### src/rtl/shift_pkg.sv
// Shared types and constants for the multicycle shift unit.
package shift_pkg;

  typedef enum logic [1:0] {
    SHOP_SLL = 2'b00,
    SHOP_SRL = 2'b01,
    SHOP_SRA = 2'b11
  } shop_e;

  localparam int SHIFT_STEP = 3;

  typedef enum logic [1:0] {
    S_IDLE,
    S_SHIFT,
    S_DONE
  } state_e;

endpackage

### src/rtl/shift_unit_ctl_if.sv
// Request/response bundle between the microcode sequencer and the shift unit.
interface shift_unit_ctl_if #(
  parameter int WIDTH = 32
);
  import shift_pkg::*;

  localparam int WSHAM = $clog2(WIDTH);

  logic             req_valid;
  logic             req_ready;
  shop_e            req_op;
  logic [WIDTH-1:0] req_val;
  logic [WSHAM-1:0] req_sham;
  logic             flush;
  logic             resp_valid;
  logic             resp_ready;
  logic [WIDTH-1:0] resp_val;
  logic             busy;

  modport master (
    output req_valid, req_op, req_val, req_sham, flush, resp_ready,
    input  req_ready, resp_valid, resp_val, busy
  );

  modport slave (
    input  req_valid, req_op, req_val, req_sham, flush, resp_ready,
    output req_ready, resp_valid, resp_val, busy
  );
endinterface

### src/rtl/shift_step.sv
// Combinational single-step shifter: moves val by 0..3 positions according to op.
module shift_step
  import shift_pkg::*;
#(
  parameter int WIDTH = 32
) (
  input  logic [WIDTH-1:0] val,
  input  logic [1:0]       amt,
  input  shop_e            op,
  output logic [WIDTH-1:0] res
);

  always_comb begin
    res = val << amt;
    case (op)
      SHOP_SRL: res = val >> amt;
      SHOP_SRA: res = WIDTH'($signed(val) >>> amt);
      // the reserved encoding falls through to a left shift
      default:  res = val << amt;
    endcase
  end

endmodule

### src/rtl/shift_unit_ctl.sv
// Iterative shift execution unit: accepts one request, shifts up to three
// positions per cycle, then holds the result until the consumer takes it.
module shift_unit_ctl
  import shift_pkg::*;
#(
  parameter int WIDTH = 32
) (
  input logic             clk,
  input logic             rst_n,
  shift_unit_ctl_if.slave bus
);

  localparam int WSHAM = $clog2(WIDTH);

  state_e           state_q;
  state_e           state_next;
  logic [WIDTH-1:0] val_q;
  logic [WSHAM-1:0] rem_q;
  shop_e            op_q;

  logic             accept;
  logic             load;
  logic             advance;
  logic [1:0]       step;
  logic [WSHAM-1:0] rem_after;
  logic [WIDTH-1:0] step_val;

  assign bus.req_ready  = (state_q == S_IDLE) && !bus.flush;
  assign bus.resp_valid = (state_q == S_DONE);
  assign bus.resp_val   = val_q;
  assign bus.busy       = (state_q != S_IDLE);
  assign accept         = bus.req_valid && bus.req_ready;

  assign step      = (rem_q > WSHAM'(SHIFT_STEP)) ? 2'(SHIFT_STEP) : rem_q[1:0];
  assign rem_after = rem_q - WSHAM'(step);

  shift_step #(.WIDTH(WIDTH)) u_step (
    .val (val_q),
    .amt (step),
    .op  (op_q),
    .res (step_val)
  );

  always_comb begin
    state_next = state_q;
    load       = 1'b0;
    advance    = 1'b0;
    case (state_q)
      S_IDLE: begin
        if (accept) begin
          load       = 1'b1;
          state_next = (bus.req_sham != '0) ? S_SHIFT : S_DONE;
        end
      end
      S_SHIFT: begin
        advance = 1'b1;
        if (rem_after == '0) state_next = S_DONE;
      end
      S_DONE: begin
        if (bus.resp_ready) state_next = S_IDLE;
      end
      default: state_next = S_IDLE;
    endcase
    // abort wins over both the incoming request and the response handshake
    if (bus.flush) begin
      state_next = S_IDLE;
      load       = 1'b0;
      advance    = 1'b0;
    end
  end

  always_ff @(posedge clk or negedge rst_n) begin
    if (!rst_n) begin
      state_q <= S_IDLE;
      val_q   <= '0;
      rem_q   <= '0;
      op_q    <= SHOP_SLL;
    end else begin
      state_q <= state_next;
      if (load) begin
        val_q <= bus.req_val;
        rem_q <= bus.req_sham;
        op_q  <= bus.req_op;
      end else if (advance) begin
        val_q <= step_val;
        rem_q <= rem_after;
      end
    end
  end

endmodule

### src/flat_wrapper.sv
// flat-port wrapper written by rule: the top's interface ports become plain ports
module shift_unit_ctl_flat import shift_pkg::*;
#(
  parameter int WIDTH = 32
)
  (clk, rst_n, bus_req_valid, bus_req_op, bus_req_val, bus_req_sham, bus_flush, bus_resp_ready, bus_req_ready, bus_resp_valid, bus_resp_val, bus_busy);
  shift_unit_ctl_if #(.WIDTH(WIDTH)) bus_i ();
  input logic clk;
  input logic rst_n;
  input wire logic [$bits(bus_i.req_valid)-1:0] bus_req_valid;
  input wire logic [$bits(bus_i.req_op)-1:0] bus_req_op;
  input wire logic [$bits(bus_i.req_val)-1:0] bus_req_val;
  input wire logic [$bits(bus_i.req_sham)-1:0] bus_req_sham;
  input wire logic [$bits(bus_i.flush)-1:0] bus_flush;
  input wire logic [$bits(bus_i.resp_ready)-1:0] bus_resp_ready;
  output wire logic [$bits(bus_i.req_ready)-1:0] bus_req_ready;
  output wire logic [$bits(bus_i.resp_valid)-1:0] bus_resp_valid;
  output wire logic [$bits(bus_i.resp_val)-1:0] bus_resp_val;
  output wire logic [$bits(bus_i.busy)-1:0] bus_busy;
  assign bus_i.req_valid = bus_req_valid;
  assign bus_i.req_op = bus_req_op;
  assign bus_i.req_val = bus_req_val;
  assign bus_i.req_sham = bus_req_sham;
  assign bus_i.flush = bus_flush;
  assign bus_i.resp_ready = bus_resp_ready;
  assign bus_req_ready = bus_i.req_ready;
  assign bus_resp_valid = bus_i.resp_valid;
  assign bus_resp_val = bus_i.resp_val;
  assign bus_busy = bus_i.busy;
  shift_unit_ctl #(.WIDTH(WIDTH)) u_core (.clk(clk), .rst_n(rst_n), .bus(bus_i));
endmodule
### config.mk
export PLATFORM = asap7
export DESIGN_NAME = shift_unit_ctl_flat
export DESIGN_NICKNAME = d
export VERILOG_FILES = /design/src/rtl/shift_pkg.sv /design/src/rtl/shift_unit_ctl_if.sv /design/src/rtl/shift_step.sv /design/src/rtl/shift_unit_ctl.sv /design/src/flat_wrapper.sv
export SDC_FILE = /design/constraint.sdc
export NUM_CORES = 1
export LEC_CHECK = 0
export ABC_AREA = 1
export BUFFER_PORTS_ARGS = -buffer_cell BUFx2_ASAP7_75t_R
export CAP_MARGIN = 20
export CORE_ASPECT_RATIO = 0.6
export CORE_MARGIN = 1
export CORE_UTILIZATION = 39
export CORNER = BC
export DETAILED_ROUTE_END_ITERATION = 8
export PLACE_DENSITY = 0.65
export SKIP_CTS_REPAIR_TIMING = 1
export SLEW_MARGIN = 20
export SYNTH_ARGS = -nofsm -noshare
export SYNTH_HDL_FRONTEND = slang
export SYNTH_SLANG_ARGS = --single-unit
### constraint.sdc
# times in ps, capacitances in fF
create_clock -name clk -period 410 [get_ports clk]
set_input_delay 20.5 -clock clk [delete_from_list [all_inputs] [get_ports clk]]
set_output_delay 20.5 -clock clk [all_outputs]
set_load 1 [all_outputs]
==> results of run 1 <==
[through the flow]
step / setup WS (ps) / utilization / std cells
3_5_place_dp: 116.4 / 0.4369 / 727
6_report: 114.1 / 0.4559 / 766
3_3_place_gp: 123.4 / 0.4369 / 727
4_1_cts: 113.4 / 0.4431 / 735
2_1_floorplan: 199.1 / - / 600
5_1_grt: 101.1 / 0.4559 / 766
[cell usage after synthesis (all sizes together) (2+ instances only)]
cell	instances	area share
BUF	37	0.044
AOI21	39	0.065
NOR3	33	0.076
NAND3	28	0.066
AND2	5	0.0063
DFFASRHQN	41	0.22
OA21	36	0.053
NOR2	18	0.025
NAND2	97	0.12
AND3	7	0.0088
INV	52	0.033
AO32	2	0.0033
AO21	7	0.0088
OAI21	152	0.25
[logic make-up (layout without fill, tap and decap cells)]
family                 after synthesis  in the layout  synth area share
buffers and inverters               89            179           0.07679
flip-flops                          41             41            0.2231
other                                1             41         0.0006277
AO/OA/AOI/OAI                      238            238            0.3892
XOR/XNOR                             1              1          0.002302
AND/OR/NAND/NOR                    190            190            0.3080
[cell type report]
cell class                 instances  area [um2]
multi-input combinational        429       48.74
tie                               41       1.793
clock buffer                       8       1.094
fill                             944       96.17
inverter                          52       2.304
tap                               76       2.216
timing repair buffer             119       8.879
sequential                        41       15.54
[report_power, final]
part	leakage (nW)	switching, mW	internal (mW)
Clock	0.913	0.0553	0.0675
Sequential	4.59	0.103	0.241
Combinational	35.6	0.881	0.442
[layer usage]
metal	part of all wire	global-route usage	vias up	wire, um
M7	0	0	-	0
M3	0.44	0.1542	347	721
M2	0.45	0.2297	3137	739
M5	0.022	0.01141	0	36
M4	0.096	0.02591	45	158
M6	0	0	0	0
M1	-	-	2121	-
[layout by cell type, fill, tap and decap left out, drive strengths merged]
cell / count
AND2: 5
AND3: 7
AO21: 7
AO221: 1
AO32: 2
AOI21: 39
AOI211: 1
BUF: 127
DFFASRHQN: 41
INV: 52
NAND2: 97
NAND3: 28
NOR2: 18
NOR3: 33
OA21: 36
OAI21: 152
OR2: 1
OR5: 1
TIEHI: 41
XOR2: 1
[critical path, stage by stage, from the launching register on]
cell         delay (ps)
DFFASRHQNx1          61
NAND3x2              65
NOR2x2               22
NOR2x2               64
OAI21x1              23
NAND3x1              20
OAI21x1              10
NAND2x1               9
[worst max path at each step]
stage                                from                       to  slack (ps)  depth (start not counted)
final                     u_core.rem_q[2]   u_core.bus.resp_val[6]         114                          7
after global routing      u_core.rem_q[2]   u_core.bus.resp_val[6]         101                          7
after detailed placement  u_core.rem_q[2]   u_core.bus.resp_val[6]         116                          7
after floorplan           u_core.rem_q[4]   u_core.bus.resp_val[9]         199                          9
after CTS                 u_core.rem_q[2]   u_core.bus.resp_val[6]         113                          7
after global placement    u_core.rem_q[2]  u_core.bus.resp_val[11]         123                          7
[flip-flops by register name, summed over array words and instances, names as in the netlist]
signal / flops
u_core.bus.resp_val: 32
u_core.op_q: 2
u_core.rem_q: 5
u_core.state_q: 2
==> flow_summary.toml, run 1 <==
[critical_path]
r2r-start = "u_core.rem_q[2]"
rrSetupSlack_ps = 114
path_class = "flip-flop to flip-flop"
cp-start-kind = "flip-flop"
reg2reg_to = "u_core.bus.resp_val[6]"
crit_arrival_ps = 328
r2r_cells = 7
end_kind = "flip-flop"
required_ps = 442
path_max_fanout = 28

[floorplan]
die_h_um = 12.35
die_area_um2 = 237.9
rows = 38
ios = 79
die_w_um = 19.26
start_util = 0.3942
core_area_um2 = 176.7

[clock_network]
worstSkewPairLatency_ps = 45
clkTransAtPathRegs_ps = 19
clkSinkCount = 41
cts_max_level = 2
cts_max_path_buffers = 2
cts_tree = "done"
cts_root_buffer = "BUFx4"
numCtsBuffers = 5

[route]
avgViaCountPerCell = 7.376
dr.pass1.iters = 3
vias = 5650
wl_per_cell_um = 2.159
wirelength_mm = 1.654
drtAntennaViolNets = 0
drc = 0
drt_iter0_drc = 122

[timing]
period_share = 0.7216
finalHoldViolCount = 1
rsz0062_at_grt = "false"
relSlewSlack = 0.4239
fin_crit_ps = 295.9
fin_tns_setup_ps = 0
setup_viol = 0
hold_slack_ps = -0.6408
slew_violations = 0
worst_slew_pin_slew_ps = 184.4
fmax_ghz = 3.380
final.setup_skew_ps = 3.648

[global_route]
grt_pass1_vias = 5149
grt_overflow = 0
grt_use_total = 0.08615
grt_pass1_wl_mm = 2.661
grt_max_degree = 47

[min_path]
hold_end = "u_core.bus.resp_val[29]"
hold_class = "input port to flip-flop"
worstHoldStart = "bus_req_val[29]"
holdPathStages = 4

[yosys]
synth_seq_cells = 41
synthDistinctLibCells = 27
netlist_instances = 560
ys_async_sr_fraction = 1.000
netlist_area_um2 = 69.68
syn-mean-instance-area_um2 = 0.1244
yosys_warnings = 1
ys_seq_area_frac = 0.2231
ys.flop_type = "DFFASRHQNx1"

[placement]
dpl-instance-area_um2 = 77.22
place_hpwl_mm = 1.204
place.gp.congestion = 0.5801
port_buffers = 78

[pwr]
p_leak_nw = 41.09
total_power_mw = 1.790
vdd_drop_max_mv = 5.276
powerDensity_mw_per_mm2 = 22210

[outcome]
failed_checks = "negative hold slack"
status = "finished, violations left"

[final_layout]
n_antenna_cell = 0
drive_above_1_share = 0.2565
final_nets = 733
design_area_um2 = 80.57
syn_to_final_growth_pct = 15.63

[job]
maxCapViolCount = 0
Note: power is estimated with default switching activity, not from simulation.
==> run 2, diff against run 1 <==
ABC_AREA = 0   (was 1)
PLACE_DENSITY = 0.66   (was 0.65)
clock period = 300 ps   (was 410 ps; I/O delays follow)
==> flow_summary.toml, run 2 <==
[outcome]
status = "completed"

[route]
wl_per_cell_um = 2.427
vias = 5543
wl_m3_um = 665
avgViaCountPerCell = 8.104
drtAntennaViolNets = 0
drc = 0
drt_iter0_drc = 157
dr.pass1.iters = 4
wl_m4_um = 287
wirelength_m2_um = 647
wirelength_mm = 1.660

[final_layout]
layout_commonest_cell = "BUFx2"
syn_to_final_growth_pct = 19.28
largest_reg_flops = 32
stdcell_count = 684
n_antenna_cell = 0
final_nets = 660
final_cell_mix = "BUFx2, NAND2x1, INVx1"
final_core_util = 0.4730
drive_above_1_share = 0.4756

[timing]
fin_tns_setup_ps = 0
fin_crit_ps = 265.5
fmax_ghz = 3.766
rsz0062_at_grt = "false"
period_share = 0.8851
slew_violations = 0
hold_slack_ps = 1.361
final.setup_skew_ps = 4.041
worst_slew_pin_slew_ps = 154.0
setup_viol = 0
relSlewSlack = 0.5187
finalHoldViolCount = 0

[global_route]
grt_pass1_wl_mm = 2.465
grt_overflow = 0
grt_pass1_vias = 4597
grt_max_degree = 45
grt_use_total = 0.09904

[floorplan]
ios = 79
core_area_um2 = 142.3
rows = 34
die_area_um2 = 198.4
die_h_um = 11.32
start_util = 0.3966
die_w_um = 17.53

[placement]
place_hpwl_mm = 1.185
placedCellCount = 627
place.gp.congestion = 0.6178
port_buffers = 78

[clock_network]
clkSinkCount = 41
clkTransAtPathRegs_ps = 19
worstSkewPairLatency_ps = 45
numCtsBuffers = 5
cts_max_path_buffers = 2
cts_max_level = 2
cts_tree = "done"
cts_root_buffer = "BUFx4"

[critical_path]
r2r_cells = 5
crit_arrival_ps = 305
path_max_fanout = 27
slowest_delay_ps = 63
cp-start-kind = "flip-flop"
crit_slowest_cell = "DFFASRHQNx1"
worstPathCellList = "AND4x2, NOR2x2, AO33x2, OR4x1, OA211x2"
end_kind = "flip-flop"
path_class = "flip-flop to flip-flop"
required_ps = 339

[yosys]
ys_seq_area_frac = 0.2755
synth_compound_area_frac = 0.2871
synth_common_cells = "NAND2x1, INVx1, DFFASRHQNx1"
synthMostInstantiatedCell = "NAND2x1"
ys.flop_type = "DFFASRHQNx1"
ys_async_sr_fraction = 1.000
syn-mean-instance-area_um2 = 0.1201
netlist_instances = 470
synth_comb_area_leader = "simple AND/OR/NAND/NOR gates"
synthAdderAreaFrac = 0
synth_top_area_frac = 0.2755
synthDistinctLibCells = 37
synth_top_area_cell = "DFFASRHQNx1"
yosys_warnings = 1
yosys-top-cells-area = "DFFASRHQNx1, OA211x2, NAND2x1"
synth_simple_gate_area_frac = 0.3264
netlist_area_um2 = 56.43
synth_seq_cells = 41
synth_xor_xnor_area_share = 0.002842

[pwr]
powerDensity_mw_per_mm2 = 34000
total_power_mw = 2.288
p_leak_nw = 39.65
vdd_drop_max_mv = 7.197

[min_path]
holdPathStages = 3
hold_class = "input port to flip-flop"

[job]
maxCapViolCount = 0
## run 2: cell types whose count changed in the layout (fill, tap and decap cells not counted), sizes merged, moves of 31 or more
cell / change
NOR3: -33
AND3: +32
OA211: +38
OR2: +31
AOI21: -36
OAI21: -151
NAND2: -50
## run 2: critical path: cells and delay by family, from the launching register on
kind	cells	cell delay, ps
DFF	1	63
and+or+nand+nor	3	122
AOI/OAI and AO/OA	2	72
## run 2: per-layer routing
layer  global-route usage  up-vias
M7                      0        -
M6                      0        2
M1                      -     1976
M5                0.02200        4
M3                 0.1583      592
M2                 0.2677     2911
M4                0.04018       58
## run 2: logic make-up (layout without fill, tap and decap cells)
group	after synthesis	after routing
DFF	41	41
other	1	41
buffers and inverters	86	192
xor gates and xnor gates	1	1
AOI/OAI and AO/OA	139	139
and+or+nand+nor	202	202
## run 2: layout make-up
cell class / instances / area [um2]
clock buffer: 7 / 0.7582
fill: 795 / 74.97
inverter: 46 / 2.027
multi-input combinational: 342 / 34.79
sequential: 41 / 15.54
tap: 68 / 1.983
tie: 41 / 1.793
timing repair buffer: 139 / 10.41
## run 2: per-stage QoR
| stage | setup slack, ps | instance area (um2) |
|---|---|---|
| 2_1_floorplan | 88.13 | 58.17 |
| 3_3_place_gp | 46.52 | 62.90 |
| 3_5_place_dp | 43.27 | 62.90 |
| 4_1_cts | 41.64 | 63.66 |
| 5_1_grt | 31.49 | 67.30 |
| 6_report | 34.47 | 67.30 |
## run 2: worst paths after layout
| kind | startpoint | to | slack [ps] |
|---|---|---|---|
| max | u_core.rem_q[4] | u_core.bus.resp_val[9] | 34 |
| min | bus_req_val[15] | u_core.bus.resp_val[15] | 1 |
| max reg2reg | u_core.rem_q[4] | u_core.bus.resp_val[9] | 34 |
| min reg2reg | u_core.bus.resp_val[0] | u_core.bus.resp_val[0] | 57 |
| max in group asynchronous | rst_n | u_core.bus.resp_val[21] | 260 |
| min in group asynchronous | rst_n | u_core.bus.resp_val[14] | 6 |
## run 2: power by group
part | internal [mW] | switching, mW | total [mW] | leakage [nW]
Sequential | 0.363 | 0.114 | 0.477 | 4.86
Clock | 0.0593 | 0.0705 | 0.130 | 0.576
Combinational | 0.856 | 0.826 | 1.68 | 34.2
